<file path="config.mk">
export PLATFORM = asap7
export DESIGN_NAME = pipeline_hazard_ctrl
export DESIGN_NICKNAME = d
export VERILOG_FILES = /design/src/rtl/pipe_ctrl_pkg.sv /design/src/rtl/pipeline_hazard_ctrl_hazard_detect.sv /design/src/rtl/pipeline_hazard_ctrl.sv
export SDC_FILE = /design/constraint.sdc
export NUM_CORES = 1
export LEC_CHECK = 0
export BUFFER_PORTS_ARGS = -buffer_cell BUFx2_ASAP7_75t_R
export CELL_PAD_IN_SITES_DETAIL_PLACEMENT = 1
export CELL_PAD_IN_SITES_GLOBAL_PLACEMENT = 2
export CORE_ASPECT_RATIO = 2
export CORE_MARGIN = 0.5
export CORE_UTILIZATION = 30
export CORNER = TC
export DETAILED_ROUTE_END_ITERATION = 7
export PLACE_DENSITY_LB_ADDON = 0.1
export SYNTH_ARGS = -nofsm -noshare
export SYNTH_HDL_FRONTEND = slang
export SYNTH_HIERARCHICAL = 1
export SYNTH_MINIMUM_KEEP_SIZE = 0
export SYNTH_SLANG_ARGS = --single-unit
</file>
<file path="constraint.sdc">
# times in ps, capacitances in fF
create_clock -name clk -period 645 [get_ports clk]
set_clock_uncertainty 5 [all_clocks]
set_input_delay 96.75 -clock clk [delete_from_list [all_inputs] [get_ports clk]]
set_output_delay 96.75 -clock clk [all_outputs]
set_load 0.5 [all_outputs]
</file>
<file path="src/rtl/pipe_ctrl_pkg.sv">
// Shared definitions for the pipeline stall/flush control slice.
// - ctrl_state_e : sequencer state encoding (also exposed on state_o for debug)
// - pipe_ctrl_t  : bundle of register enables / flush controls for one cycle
// - Bubble convention: a bubble is an instruction whose control fields are
//   all 0, which in particular means RegWrite = 0. The pipeline-register
//   modules use BUBBLE_CTRL_FIELDS / BUBBLE_REGWRITE when flushing.
package pipe_ctrl_pkg;

  typedef enum logic [1:0] {
    RUN     = 2'd0,
    MEMWAIT = 2'd1,
    ERR     = 2'd3
  } ctrl_state_e;

  localparam int unsigned DEFAULT_MEM_TIMEOUT = 255;
  localparam int unsigned WAIT_W              = 8;

  localparam logic BUBBLE_REGWRITE    = 1'b0;
  localparam logic BUBBLE_CTRL_FIELDS = 1'b0;

  typedef struct packed {
    logic pc_en;
    logic ifid_en;
    logic idex_en;
    logic exmem_en;
    logic memwb_en;
    logic ifid_flush;
    logic idex_flush;
    logic memwb_bubble;
  } pipe_ctrl_t;

  // Free-running pipeline: everything advances, nothing squashed.
  localparam pipe_ctrl_t CTRL_NORMAL = '{pc_en: 1'b1, ifid_en: 1'b1, idex_en: 1'b1,
                                         exmem_en: 1'b1, memwb_en: 1'b1,
                                         ifid_flush: 1'b0, idex_flush: 1'b0,
                                         memwb_bubble: 1'b0};

endpackage

</file>
<file path="src/rtl/pipeline_hazard_ctrl_hazard_detect.sv">
// Combinational load-use hazard compare.
// Ports:
//   idex_memread, idex_rt : load currently in EX and its destination register
//   ifid_rs, ifid_rt      : source registers of the instruction in ID
//   ifid_uses_rt          : ID instruction actually reads rt
//   loaduse               : ID instruction needs the load result next cycle
module hazard_detect (
  input  logic       idex_memread,
  input  logic [4:0] idex_rt,
  input  logic [4:0] ifid_rs,
  input  logic [4:0] ifid_rt,
  input  logic       ifid_uses_rt,
  output logic       loaduse
);

  // $0 is hard-wired to zero, so a load targeting it never creates a hazard.
  assign loaduse = idex_memread && (idex_rt != 5'd0) &&
                   ((idex_rt == ifid_rs) || (ifid_uses_rt && (idex_rt == ifid_rt)));

endmodule

</file>
<file path="src/rtl/pipeline_hazard_ctrl.sv">
// Central stall/flush sequencer for the 5-stage pipeline.
// Ports:
//   clk, reset                       : clock, synchronous active-high reset
//   idex_memread, idex_rt            : load in EX
//   ifid_rs, ifid_rt, ifid_uses_rt   : operands of the instruction in ID
//   branch_taken_id                  : branch/jump resolved taken in ID
//   exmem_memread, exmem_memwrite    : MEM stage holds a memory access
//   mem_ready                        : data memory completes the access this cycle
//   mem_req                          : access request to data memory
//   pc_en .. memwb_en                : pipeline register load enables
//   ifid_flush, idex_flush           : squash IF/ID, bubble into ID/EX
//   memwb_bubble                     : force RegWrite = 0 into MEM/WB
//   mem_err                          : sticky memory-timeout flag
//   stall_cycles                     : saturating count of cycles with pc_en = 0
//   state_o                          : current sequencer state (debug)
// Handshake: mem_req is held high (with the access inputs stable) until the
// memory answers with mem_ready in the same cycle; mem_ready without an
// outstanding access is ignored.
module pipeline_hazard_ctrl
  import pipe_ctrl_pkg::*;
#(
  parameter int unsigned MEM_TIMEOUT = DEFAULT_MEM_TIMEOUT,
  parameter int unsigned CNT_W       = 16
) (
  input  logic             clk,
  input  logic             reset,
  input  logic             idex_memread,
  input  logic [4:0]       idex_rt,
  input  logic [4:0]       ifid_rs,
  input  logic [4:0]       ifid_rt,
  input  logic             ifid_uses_rt,
  input  logic             branch_taken_id,
  input  logic             exmem_memread,
  input  logic             exmem_memwrite,
  input  logic             mem_ready,
  output logic             mem_req,
  output logic             pc_en,
  output logic             ifid_en,
  output logic             idex_en,
  output logic             exmem_en,
  output logic             memwb_en,
  output logic             ifid_flush,
  output logic             idex_flush,
  output logic             memwb_bubble,
  output logic             mem_err,
  output logic [CNT_W-1:0] stall_cycles,
  output logic [1:0]       state_o
);

  // Wait counter value on the last tolerated no-ready MEMWAIT cycle; one more
  // miss there means MEM_TIMEOUT wait cycles have elapsed.
  localparam logic [WAIT_W-1:0] WAIT_LAST = WAIT_W'(MEM_TIMEOUT - 1);

  ctrl_state_e       state, state_next;
  logic [WAIT_W-1:0] wait_cnt, wait_next;
  logic              access, memstall, loaduse, in_err;
  pipe_ctrl_t        ctrl;

  hazard_detect u_hazard_detect (
    .idex_memread (idex_memread),
    .idex_rt      (idex_rt),
    .ifid_rs      (ifid_rs),
    .ifid_rt      (ifid_rt),
    .ifid_uses_rt (ifid_uses_rt),
    .loaduse      (loaduse)
  );

  assign access   = exmem_memread | exmem_memwrite;
  assign in_err   = (state == ERR);
  assign memstall = access & ~mem_ready & ~in_err;
  assign mem_req  = access & ~in_err & ~reset;

  // Priority: reset > ERR > memstall > loaduse > branch > normal.
  always_comb begin
    ctrl = CTRL_NORMAL;
    if (reset) begin
      ctrl = '{pc_en: 1'b0, ifid_en: 1'b0, idex_en: 1'b0, exmem_en: 1'b0,
               memwb_en: 1'b0, ifid_flush: 1'b1, idex_flush: 1'b1, memwb_bubble: 1'b1};
    end else if (in_err) begin
      ctrl = '{pc_en: 1'b0, ifid_en: 1'b0, idex_en: 1'b0, exmem_en: 1'b0,
               memwb_en: 1'b0, ifid_flush: 1'b0, idex_flush: 1'b0, memwb_bubble: 1'b1};
    end else if (memstall) begin
      // MEM/WB keeps loading, but with a bubble so WB does not commit twice.
      ctrl = '{pc_en: 1'b0, ifid_en: 1'b0, idex_en: 1'b0, exmem_en: 1'b0,
               memwb_en: 1'b1, ifid_flush: 1'b0, idex_flush: 1'b0, memwb_bubble: 1'b1};
    end else if (loaduse) begin
      // A taken branch in ID is held back here; it re-resolves next cycle.
      ctrl.pc_en      = 1'b0;
      ctrl.ifid_en    = 1'b0;
      ctrl.idex_flush = 1'b1;
    end else if (branch_taken_id) begin
      ctrl.ifid_flush = 1'b1;
    end
  end

  assign pc_en        = ctrl.pc_en;
  assign ifid_en      = ctrl.ifid_en;
  assign idex_en      = ctrl.idex_en;
  assign exmem_en     = ctrl.exmem_en;
  assign memwb_en     = ctrl.memwb_en;
  assign ifid_flush   = ctrl.ifid_flush;
  assign idex_flush   = ctrl.idex_flush;
  assign memwb_bubble = ctrl.memwb_bubble;
  assign state_o      = state;

  always_comb begin
    state_next = state;
    wait_next  = wait_cnt;
    case (state)
      RUN: begin
        wait_next = '0;
        if (memstall) state_next = MEMWAIT;
      end
      MEMWAIT: begin
        if (!memstall) begin
          // Access completed (or withdrawn): pipeline advances this cycle.
          state_next = RUN;
          wait_next  = '0;
        end else if (wait_cnt == WAIT_LAST) begin
          state_next = ERR;
        end else begin
          wait_next = wait_cnt + WAIT_W'(1);
        end
      end
      ERR:     state_next = ERR;
      default: state_next = RUN;
    endcase
  end

  always_ff @(posedge clk) begin
    if (reset) begin
      state        <= RUN;
      wait_cnt     <= '0;
      mem_err      <= 1'b0;
      stall_cycles <= '0;
    end else begin
      state    <= state_next;
      wait_cnt <= wait_next;
      if (state_next == ERR) mem_err <= 1'b1;
      if (!ctrl.pc_en && (stall_cycles != {CNT_W{1'b1}}))
        stall_cycles <= stall_cycles + CNT_W'(1);
    end
  end

endmodule

</file>
Yosys cells after proc, flatten, opt, wreduce, memory -nomap -nowiden --
Index checks and enable logic that the tools add are counted.
Word-level totals: flip-flop bits (word level) 27, input bits 23, output and inout bits 28
Cells by class: add/subtract/negate cells 2, equality and inequality tests 8, mux-type cells 17, bitwise gates (word level) 8, reduce and logical (&&, ||, !) cells 10
Operator list (number):
- two-way mux 8 bit | 4
- adder 16 x 1 -> 16 bit, second input constant | 1
- != test 16 bit, second input constant | 1
- case mux 8 bit (2 select lines) | 1
- two-way mux 2 bit | 6
- equality test 5 bit | 2
- adder 8 x 1 -> 8 bit, second input constant | 1
- equality test 8 bit, second input constant | 1
- case mux 2 bit (3 select lines) | 1
- nonzero test 5 bit | 1
- AND 1 bit | 4
- equality test 2 bit, second input constant | 2
- logical AND 1 bit | 4
- two-way mux 1 bit | 4
- two-way mux 3 bit | 1
- != test 3 bit, second input constant | 1
- inverter 1 bit | 3
- equality test 2 x 1 -> 1 bit, second input constant | 1
- logical NOT 2 bit | 1
- AND reduction 2 bit | 1
- nonzero test 2 bit | 1
- logical NOT 1 bit | 1
- logical OR 1 bit | 1
- bitwise OR 1 bit | 1

Logic depth before layout (Yosys ltp) --
Gate-level depths: netlist of run 1.
word-level depth 10, mapped depth 10

Cells and area by module --
Netlist of run 1, hierarchy kept.
Modules (own cells, without submodules):
- pipeline_hazard_ctrl | instances 1, cells an instance 180, area an instance 21.724 µm², sequential area each 7.873 µm²
- hazard_detect | instances 1, cells an instance 15, area an instance 2.216 µm², sequential area each 0.000 µm²

Least setup slack after synthesis of run 1 --
No wires, ideal clock.
kind input -> output, start point input idex_rt[2], end point output pc_en, data arrival time 290.0 ps, setup slack 253.2 ps, cell stages on the path 6, buffers on the path 1, cell sequence OR5x2 OA211x2 OR2x2 AO221x2 INVx4 BUFx2
Between the ends: longest elaborated chain between the ends 8, elaborated cells on any way between the ends 11
Ends and longest elaborated chain:
- start, declared | line pipeline_hazard_ctrl.sv:28 | input logic [4:0] idex_rt,
- equality test 5 bit | line pipeline_hazard_ctrl_hazard_detect.sv:18 | ((idex_rt == ifid_rs) || (ifid_uses_rt && (idex_rt == ifid_rt)));
- logical AND 1 bit | line pipeline_hazard_ctrl_hazard_detect.sv:18
- logical OR 1 bit | line pipeline_hazard_ctrl_hazard_detect.sv:18
- logical AND 1 bit (*) | line pipeline_hazard_ctrl_hazard_detect.sv:17 | assign loaduse = idex_memread && (idex_rt != 5'd0) &&
- via loaduse | line pipeline_hazard_ctrl.sv:56 | logic access, memstall, loaduse, in_err;
- two-way mux 2 bit (*) | line pipeline_hazard_ctrl.sv:86 | end else if (loaduse) begin
- two-way mux 2 bit (*) | line pipeline_hazard_ctrl.sv:82 | end else if (memstall) begin
- two-way mux 8 bit (*) | line pipeline_hazard_ctrl.sv:79 | end else if (in_err) begin
- two-way mux 8 bit (*) | line pipeline_hazard_ctrl.sv:76 | if (reset) begin
- end, declared | line pipeline_hazard_ctrl.sv:37 | output logic pc_en,
Mark *: on every way through the listed nets, which the timed path passes. The rest lies on a longest branch.

Final worst setup path of run 1 --
Same ends and word-level chain as after synthesis.

==> impl_metrics.json, run 1 <==
{
  "worst-endpoint-required_ps": 543,
  "synth_area_leaders": "DFFHQNx1_ASAP7_75t_R, XNOR2x2_ASAP7_75t_R, INVx1_ASAP7_75t_R",
  "critical_path_class": "primary input to output port",
  "timing_hold_violations_final": 0,
  "setup_repair_after_global_routing_missed_its_margin": "false",
  "detail-route-antenna-nets": 0,
  "start_kind": "primary input",
  "drv_cap": 0,
  "gp_congestion": 0.532,
  "filler_cell_count": 527,
  "drive_gt1_share_pct": 40.5,
  "drt_wl_total_um": 544,
  "timing.critical_path.buf_inv": 3,
  "crit-reg2reg-launch": "state_o[1]",
  "min-delay-start": "stall_cycles[15]",
  "boundaryPins": 51,
  "finalSetupViolations": 0,
  "nets": 266,
  "power_density_mw_per_mm2": 3490,
  "seq_power_share_pct": 48.0,
  "wl_m2_um": 165,
  "syn_nets": 218,
  "synth.distinct_cells": 29,
  "post_route_utilization_pct": 38.9,
  "cells_traversed_along_the_worst_timing_path": "BUFx2 -> OR5x2 -> OA211x2 -> OR2x2 -> AO221x2 -> INVx4 -> BUFx2",
  "cts_tree": "done",
  "m4RoutedLength_um": 20,
  "cts_buffer_depth": 2,
  "first_global_vias": 1941,
  "worst_hold_path_type": "register to register",
  "synth.yosys.seq_area_share_pct": 32.9,
  "post_cts_resize_count": 0,
  "netlist_area_um2": 23.9,
  "maximum_net_fanout_on_the_critical_path": 6,
  "grt_util_all_layers_pct": 7.35,
  "vdd_drop_max_uv": 1040,
  "grt_pass1_wl_um": 866,
  "ys_warn_count": 33,
  "dr_total_vias": 1789,
  "cts-buffers-inserted": 3,
  "core_um2": 77.8,
  "detail_route.iter0.violations": 5,
  "postSynthCellCount": 195,
  "crit_path_top_delay_cell": "OR5x2_ASAP7_75t_R",
  "p_comb_share_pct": 13.9,
  "netSwitchingFraction_pct": 22.4,
  "vias_per_cell": 5.36,
  "netSwitchingPower_mw": 0.0237,
  "number_of_setup_buffers_added_after_cts": 0,
  "post-route-period-util_pct": 65.7,
  "timing.setup.tns_ps": 0,
  "detailedPlacementHpwl_um": 448,
  "dieArea_um2": 99.7,
  "placement_rows": 46,
  "initial_utilization_pct": 30.8,
  "max-slew-margin-rel_pct": 62.5,
  "post-route-min-period_ps": 424,
  "critical-path-max-stage-delay_ps": 55,
  "r2r-end": "wait_cnt[7]",
  "holdPathEnd": "stall_cycles[15]",
  "port_buffers": 50,
  "critical-path-top-cell-by-count": "BUFx2_ASAP7_75t_R",
  "level_count_of_the_clock_h_tree": 1,
  "cts.root.buffer_cell": "BUFx4_ASAP7_75t_R",
  "antenna_cells": 0,
  "synth_top_cell_area_share_pct": 32.9,
  "area.growth.synth_to_final_pct": 26.6,
  "placed_instances": 330,
  "worst-r2r-setup-slack_ps": 344,
  "worstSkewPairLatency_ps": 57,
  "routedWlPerCell_um": 1.63,
  "grt_max_degree": 18,
  "grt_remaining_overflow": 0,
  "fmax_ghz": 2.36,
  "drtPass1Iterations": 2,
  "final_max_slew_viol_count": 0,
  "most_common_library_cell_in_the_layout_ignoring_fill_and_taps": "BUFx2_ASAP7_75t_R",
  "synth.ff_latch_count": 27,
  "die_x_um": 7.32,
  "clkSlewWorstSetupHoldPaths_ps": 29,
  "static_leak_nw": 26.2,
  "cp_top_family": "compound AO/OA/AOI/OAI gates",
  "wl_m3_um": 324,
  "p_clk_share_pct": 38.2,
  "outcome": "completed",
  "whs_path_depth": 1,
  "sinks_on_the_clock_net": 27,
  "highest_layer": "M5",
  "synth_top_cell_by_area": "DFFHQNx1_ASAP7_75t_R",
  "internal-power_mw": 0.0820,
  "arrival_ps": 322,
  "avgSynthCellArea_um2": 0.123,
  "r2r.worst_path.cells": 4,
  "final_cell_count_no_fill": 334,
  "die_h_um": 13.6,
  "detail_route.drc_violations": 0,
  "mostFrequentLayoutCells": "BUFx2_ASAP7_75t_R, INVx1_ASAP7_75t_R, DFFHQNx1_ASAP7_75t_R",
  "cts_hold_buffers": 0,
  "worst_setup_path_end_kind": "output port",
  "pin_slew_with_the_least_headroom_to_its_limit_ps": 120
}
## power by group through the flow
stage	sequential, mW	clock, mW	combinational, mW
after CTS	0.0508	0.0413	0.0149
after global placement	0.0530	0	0.0149
final	0.0507	0.0404	0.0147
after global routing	0.0508	0.0427	0.0156
after detailed placement	0.0530	0	0.0149
after floorplan	0.0529	0	0.00953
## per-layer routing
layer / vias to the layer above / GRT usage [%]
M7: - / 0
M6: 0 / 0
M5: 0 / 3.88
M4: 40 / 1.23
M3: 70 / 18.0
M2: 935 / 11.7
M1: 744 / -
## cells by family (layout without fill, tap and decap cells)
| logic type | count (synthesis) | in the layout | share of synthesized area (%) |
|---|---|---|---|
| AND/OR/NAND/NOR | 76 | 76 | 30.1 |
| AO/OA/AOI/OAI | 36 | 36 | 16.5 |
| buffers and inverters | 40 | 87 | 9.56 |
| flip-flops | 27 | 27 | 32.9 |
| XOR/XNOR | 16 | 16 | 11.0 |
## Yosys cell counts
library cell	instances
AND2x2_ASAP7_75t_R	8
AND3x1_ASAP7_75t_R	10
AND4x1_ASAP7_75t_R	5
AND5x1_ASAP7_75t_R	1
AO21x1_ASAP7_75t_R	10
AO221x2_ASAP7_75t_R	1
AOI211x1_ASAP7_75t_R	2
AOI21x1_ASAP7_75t_R	8
BUFx12f_ASAP7_75t_R	1
BUFx2_ASAP7_75t_R	5
BUFx3_ASAP7_75t_R	1
DFFHQNx1_ASAP7_75t_R	27
INVx1_ASAP7_75t_R	30
INVx2_ASAP7_75t_R	1
INVx4_ASAP7_75t_R	1
INVx6_ASAP7_75t_R	1
NAND2x1_ASAP7_75t_R	6
NOR2x1_ASAP7_75t_R	10
NOR3x1_ASAP7_75t_R	2
OA211x2_ASAP7_75t_R	3
OA21x2_ASAP7_75t_R	8
OAI21x1_ASAP7_75t_R	4
OR2x2_ASAP7_75t_R	8
OR3x1_ASAP7_75t_R	12
OR4x1_ASAP7_75t_R	8
OR5x1_ASAP7_75t_R	5
OR5x2_ASAP7_75t_R	1
XNOR2x1_ASAP7_75t_R	4
XNOR2x2_ASAP7_75t_R	12
## through the flow
stage	power [mW]	setup WS [ps]	area [µm²]	hold slack, ps
2_1_floorplan	0.0624	253	23.9	50.3
3_3_place_gp	0.0678	221	29.6	53.8
4_1_cts	0.107	219	30.3	53.7
5_1_grt	0.109	210	30.3	55.7
3_5_place_dp	0.0678	220	29.6	54.2
6_report	0.106	221	30.3	52.8
## state kept, by name, indices dropped and copies added (netlist names)
name,flops
stall_cycles,16
wait_cnt,8
state_o,2
mem_err,1
## layout make-up
type                    instances  area (µm²)  area share (%)
well taps                      92        2.68            8.85
flip-flops and latches         27        7.87            26.0
multi-input cells             128        13.8            45.5
clock buffers                   4       0.744            2.45
repair buffers                 50        3.65            12.0
inverters                      33        1.57            5.20
## worst max path at each step
stage | start | to | slack (ps) | depth (start not counted)
final | idex_rt[2] | pc_en | 221 | 7
after detailed placement | reset | memwb_bubble | 220 | 6
after floorplan | idex_rt[2] | pc_en | 253 | 6
after global routing | reset | memwb_bubble | 210 | 6
after CTS | reset | memwb_bubble | 219 | 6
after global placement | idex_rt[2] | pc_en | 221 | 7
Note: power is estimated with default switching activity, not from simulation.
==> run 2, diff against run 1 <==
--- a/config.mk
+++ b/config.mk
@@ -5,6 +5,7 @@
 export SDC_FILE = /design/constraint.sdc
 export NUM_CORES = 1
 export LEC_CHECK = 0
+export ABC_AREA = 1
 export BUFFER_PORTS_ARGS = -buffer_cell BUFx2_ASAP7_75t_R
 export CELL_PAD_IN_SITES_DETAIL_PLACEMENT = 1
 export CELL_PAD_IN_SITES_GLOBAL_PLACEMENT = 2
==> constraint.sdc (replaced) <==
# times in ps, capacitances in fF
create_clock -name clk -period 412 [get_ports clk]
set_clock_uncertainty 5 [all_clocks]
set_input_delay 61.8 -clock clk [delete_from_list [all_inputs] [get_ports clk]]
set_output_delay 61.8 -clock clk [all_outputs]
set_load 0.5 [all_outputs]
==> impl_metrics.json, run 2 <==
{
  "outcome": "completed",
  "port_buffers": 50,
  "clkSlewWorstSetupHoldPaths_ps": 31,
  "boundaryPins": 51,
  "antenna_cells": 0,
  "grt_util_all_layers_pct": 6.26,
  "synth_area_leaders": "DFFHQNx1_ASAP7_75t_R, NOR2x1_ASAP7_75t_R, AOI21x1_ASAP7_75t_R",
  "cts_hold_buffers": 0,
  "post_cts_resize_count": 0,
  "first_global_vias": 2212,
  "ys_warn_count": 33,
  "initial_utilization_pct": 30.6,
  "die_x_um": 8.09,
  "power_density_mw_per_mm2": 4280,
  "placement_rows": 52,
  "synth_top_cell_area_share_pct": 26.1,
  "drv_cap": 0,
  "worst-endpoint-required_ps": 345,
  "gp_congestion": 0.511,
  "synth.distinct_cells": 24,
  "wl_m3_um": 296,
  "cts_tree": "done",
  "netlist_area_um2": 30.2,
  "post-route-min-period_ps": 326,
  "final_cell_count_no_fill": 409,
  "cts.root.buffer_cell": "BUFx4_ASAP7_75t_R",
  "routedWlPerCell_um": 1.43,
  "drt_wl_total_um": 584,
  "detail_route.drc_violations": 0,
  "number_of_setup_buffers_added_after_cts": 0,
  "grt_max_degree": 16,
  "grt_remaining_overflow": 0,
  "worst_setup_path_end_kind": "output port",
  "arrival_ps": 259,
  "static_leak_nw": 30.0,
  "dieArea_um2": 123,
  "nets": 329,
  "dr_total_vias": 2041,
  "timing.setup.tns_ps": 0,
  "cts-buffers-inserted": 3,
  "synth.yosys.seq_area_share_pct": 26.1,
  "detailedPlacementHpwl_um": 489,
  "critical_path_class": "register to output port",
  "filler_cell_count": 646,
  "post-route-period-util_pct": 79.1,
  "m4RoutedLength_um": 39,
  "setup_slack_ps": 86.2,
  "synth.cells.most_frequent": "NOR2x1_ASAP7_75t_R, INVx1_ASAP7_75t_R, NAND2x1_ASAP7_75t_R",
  "maximum_net_fanout_on_the_critical_path": 7,
  "worst_hold_path_type": "primary input to register",
  "largest_register_ffs": 16,
  "largest_register": "stall_cycles",
  "post-synth-top-count-cell": "NOR2x1_ASAP7_75t_R",
  "final_max_slew_viol_count": 0,
  "detail_route.iter0.violations": 22,
  "placed_instances": 405,
  "finalSetupViolations": 0,
  "cts_buffer_depth": 2,
  "start_kind": "register",
  "worstSkewPairLatency_ps": 57,
  "pin_slew_with_the_least_headroom_to_its_limit_ps": 104,
  "setup_repair_after_global_routing_missed_its_margin": "false",
  "die_h_um": 15.2,
  "most_common_library_cell_in_the_layout_ignoring_fill_and_taps": "BUFx2_ASAP7_75t_R",
  "max-slew-margin-rel_pct": 67.6,
  "postSynthCellCount": 254,
  "preCtsSetupSlack_ps": 60.4,
  "drive_gt1_share_pct": 33.4,
  "syn_nets": 277,
  "synth.ff_latch_count": 27,
  "wl_m2_um": 226,
  "synth_flop_cell": "DFFHQNx1_ASAP7_75t_R",
  "total_power_mw": 0.159,
  "fmax_ghz": 3.07,
  "grt_pass1_wl_um": 975,
  "sinks_on_the_clock_net": 27,
  "timing_hold_violations_final": 0,
  "core_um2": 98.6,
  "mostFrequentLayoutCells": "BUFx2_ASAP7_75t_R, NOR2x1_ASAP7_75t_R, INVx1_ASAP7_75t_R",
  "vdd_drop_max_uv": 1720,
  "area.sequential_um2": 7.87,
  "vias_per_cell": 4.99,
  "synth_async_sr_flop_share_pct": 0,
  "area.growth.synth_to_final_pct": 23.4,
  "detail-route-antenna-nets": 0,
  "level_count_of_the_clock_h_tree": 1,
  "multiInputGateArea_um2": 19.9,
  "avgSynthCellArea_um2": 0.119,
  "synth_top_cell_by_area": "DFFHQNx1_ASAP7_75t_R",
  "drtPass1Iterations": 2
}
==> run 2: changes by cell type in the layout (fill, tap and decap cells not counted), sizes merged, moves of 7 or more <==
| cell | delta |
|---|---|
| AOI21 | +18 |
| INV | +10 |
| NAND2 | +30 |
| NAND3 | +9 |
| NOR2 | +39 |
| OAI21 | +11 |
| OR2 | -7 |
| OR3 | -11 |
| OR4 | -8 |
| XNOR2 | -15 |
| XOR2 | +16 |
==> run 2: path summary, 6_finish.rpt <==
kind                                  startpoint                to  slack, ps  cells after the start
worst max-delay path                  state_o[1]             pc_en         86                      5
worst min-delay path                       reset  stall_cycles[15]         20                      2
worst max register to register        state_o[1]   stall_cycles[8]        123                      7
worst min register to register  stall_cycles[15]  stall_cycles[15]         48                      1
==> run 2: kinds of logic after synthesis <==
kind of cell	Yosys count	share of synthesized area, %
buf+inv	48	7.83
xor+xnor	17	9.04
flops	27	26.1
simple gates	111	37.6
compound gates	51	19.4
==> run 2: area by class of cell <==
cell class,count,share of cell area [%]
Sequential cell,27,21.2
Clock buffer,4,1.37
Tap cell,104,8.15
Timing Repair Buffer,52,10.4
Inverter,43,5.33
Multi-Input combinational cell,179,53.5
==> run 2: routing by layer <==
| metal | GRT usage (%) | up-vias | share of wire (%) |
|---|---|---|---|
| M3 | 13.4 | 89 | 51 |
| M1 | - | 883 | - |
| M6 | 0 | 0 | 0 |
| M5 | 2.29 | 0 | 3.6 |
| M2 | 12.8 | 1041 | 39 |
| M7 | 0 | - | 0 |
| M4 | 1.77 | 28 | 6.7 |
==> run 2: worst max-delay path: stages (launching register included) <==
cell	delay, ps
DFFHQNx1_ASAP7_75t_R	79
NOR2x2_ASAP7_75t_R	24
NOR2x2_ASAP7_75t_R	20
NAND3x2_ASAP7_75t_R	36
INVx6_ASAP7_75t_R	18
BUFx2_ASAP7_75t_R	23
==> run 2: report_power, final <==
| part | switching [mW] | internal, mW |
|---|---|---|
| logic | 0.0158 | 0.0144 |
| clock network | 0.0259 | 0.0235 |
| registers | 0.00134 | 0.0782 |
| total | 0.0430 | 0.116 |
==> run 2: stage by stage <==
step           hold slack [ps]  utilization (%)  cell area [µm²]
5_1_grt                   18.5             37.7             37.2
3_5_place_dp              49.2             37.2             36.7
2_1_floorplan             47.2                -             30.2
6_report                  19.8             37.7             37.2
3_3_place_gp              48.3             37.2             36.7
4_1_cts                   18.5             37.7             37.2
==> run 3, diff against run 2 <==
==> constraint.sdc (replaced) <==
# times in ps, capacitances in fF
create_clock -name clk -period 270 [get_ports clk]
set_clock_uncertainty 5 [all_clocks]
set_input_delay 40.5 -clock clk [delete_from_list [all_inputs] [get_ports clk]]
set_output_delay 40.5 -clock clk [all_outputs]
set_load 0.5 [all_outputs]
==> impl_metrics.json, run 3 (same netlist as run 2, synthesis figures left out) <==
{
  "finalSetupViolations": 0,
  "grt_util_all_layers_pct": 6.45,
  "detail_route.drc_violations": 0,
  "gr-usage-m3_pct": 14.2,
  "min-delay-start": "reset",
  "boundaryPins": 51,
  "whs_path_depth": 3,
  "grt_max_degree": 18,
  "grt_util_m2_pct": 12.9,
  "cts.root.buffer_cell": "BUFx4_ASAP7_75t_R",
  "worst_hold_path_type": "primary input to register",
  "area.growth.synth_to_final_pct": 32.3,
  "cells_traversed_along_the_worst_timing_path": "NOR2x2 -> NOR2x2 -> AND2x2 -> INVx1 -> BUFx2",
  "drive_gt1_share_pct": 39.5,
  "routedWlPerCell_um": 1.40,
  "critical-path-max-stage-delay_ps": 68,
  "detail-route-antenna-nets": 0,
  "fmax_ghz": 3.75,
  "final_max_slew_viol_count": 0,
  "drt_wl_total_um": 610,
  "antenna_cells": 0,
  "top_usage_layer": "M3",
  "worst-r2r-setup-slack_ps": 15,
  "arrival_ps": 221,
  "total_power_mw": 0.243,
  "largest_register": "stall_cycles",
  "netSwitchingFraction_pct": 29.5,
  "post-route-min-period_ps": 266,
  "max-slew-margin-rel_pct": 83.3,
  "p_clk_share_pct": 27.6,
  "power_density_mw_per_mm2": 6090,
  "static_leak_nw": 35.1,
  "placement_rows": 52,
  "drv_cap": 0,
  "port_buffers": 50,
  "seq_power_share_pct": 49.7,
  "crit_path_top_delay_cell": "DFFHQNx1_ASAP7_75t_R",
  "cts-buffers-inserted": 3,
  "critical-path-top-cell-by-count": "NOR2x2_ASAP7_75t_R",
  "initial_utilization_pct": 30.6,
  "detail_route.iter0.violations": 10,
  "grt_remaining_overflow": 0,
  "start_kind": "register",
  "die_x_um": 8.09,
  "p_comb_share_pct": 22.7,
  "r2r-end": "stall_cycles[13]",
  "dr_total_vias": 2168,
  "outcome": "completed",
  "holdPathEnd": "stall_cycles[15]",
  "timing_hold_violations_final": 0,
  "dieArea_um2": 123,
  "worst-endpoint-required_ps": 225,
  "clkSlewWorstSetupHoldPaths_ps": 33,
  "cts_tree": "done",
  "maximum_net_fanout_on_the_critical_path": 4,
  "most_common_library_cell_in_the_layout_ignoring_fill_and_taps": "BUFx2_ASAP7_75t_R",
  "grt_pass1_wl_um": 1020,
  "cts_buffer_depth": 2,
  "drtPass1Iterations": 3,
  "critical_path_class": "register to output port",
  "detailedPlacementHpwl_um": 503,
  "gp_congestion": 0.518,
  "die_h_um": 15.2,
  "grt_use_m4_pct": 1.91,
  "post-route-period-util_pct": 98.6,
  "largest_register_ffs": 16,
  "nets": 356,
  "vdd_drop_max_uv": 2250,
  "level_count_of_the_clock_h_tree": 1,
  "r2r.worst_path.cells": 8,
  "core_um2": 98.6,
  "first_global_vias": 2409,
  "worst_setup_path_end_kind": "output port",
  "mostFrequentLayoutCells": "BUFx2_ASAP7_75t_R, NOR2x1_ASAP7_75t_R, INVx1_ASAP7_75t_R",
  "vias_per_cell": 4.97,
  "setup_repair_after_global_routing_missed_its_margin": "true",
  "pin_slew_with_the_least_headroom_to_its_limit_ps": 53.5,
  "internal-power_mw": 0.171,
  "crit-reg2reg-launch": "stall_cycles[6]",
  "sinks_on_the_clock_net": 27,
  "worstSkewPairLatency_ps": 58,
  "netSwitchingPower_mw": 0.0717,
  "filler_cell_count": 677,
  "timing.setup.tns_ps": 0
}
## run 3: cell type report
type | count | area, µm² | area share [%]
multi-input combinational | 179 | 20.0 | 50.1
sequential | 27 | 7.87 | 19.7
timing repair buffer | 79 | 6.58 | 16.5
tap | 104 | 3.03 | 7.61
inverter | 43 | 2.00 | 5.01
clock buffer | 3 | 0.306 | 0.768
clock inverter | 1 | 0.117 | 0.293
## run 3: per-layer routing
metal  wire, µm  up-vias
M7            0        -
M6            0        0
M5           21        0
M4           31       31
M3          317       66
M2          239     1134
M1            -      937
## run 3: power by group through the flow
| stage | Sequential [mW] | Clock [mW] | Combinational [mW] |
|---|---|---|---|
| finish | 0.121 | 0.0670 | 0.0552 |
| global route | 0.121 | 0.0713 | 0.0581 |
| CTS | 0.121 | 0.0684 | 0.0525 |
| detailed placement | 0.126 | 0 | 0.0513 |
| global placement | 0.126 | 0 | 0.0512 |
| floorplan | 0.126 | 0 | 0.0330 |
## run 3: what timing repair did
action                     CTS  global route
hold endpoints to repair     1             0
setup endpoints to repair    3            16
setup buffers                5             5
pin swaps                    2             4
gates resized for setup      0             6
gates cloned                 0             0
hold buffers                 1             0
## run 3: metrics by stage
step	area, µm²	utilization (%)	instances	setup WS (ps)	hold WS, ps
6_report	39.9	40.5	436	3.68	11.3
5_1_grt	39.9	40.5	436	-7.23	11.8
3_5_place_dp	38.4	39.0	423	-18.6	49.5
2_1_floorplan	30.2	-	254	-6.14	47.2
4_1_cts	39.2	39.8	431	0.887	11.6
3_3_place_gp	38.4	39.0	423	-17.0	48.5
## run 3: worst max-delay path, delay by kind of cell (launching register included)
kind | cells | cell delay, ps
AND/OR/NAND/NOR | 3 | 69
flip-flops | 1 | 68
buffers and inverters | 2 | 26
## run 3: worst max-delay path by stage
stage,slack (ps),endpoint,cells past startpoint,startpoint
final,4,memwb_bubble,5,state_o[1]
after global routing,-7,memwb_bubble,5,state_o[0]
after CTS,0.9,idex_flush,4,state_o[1]
after detailed placement,-19,stall_cycles[9],11,idex_rt[3]
after global placement,-17,stall_cycles[9],11,idex_rt[3]
after floorplan,-6,stall_cycles[2],10,ifid_rt[3]
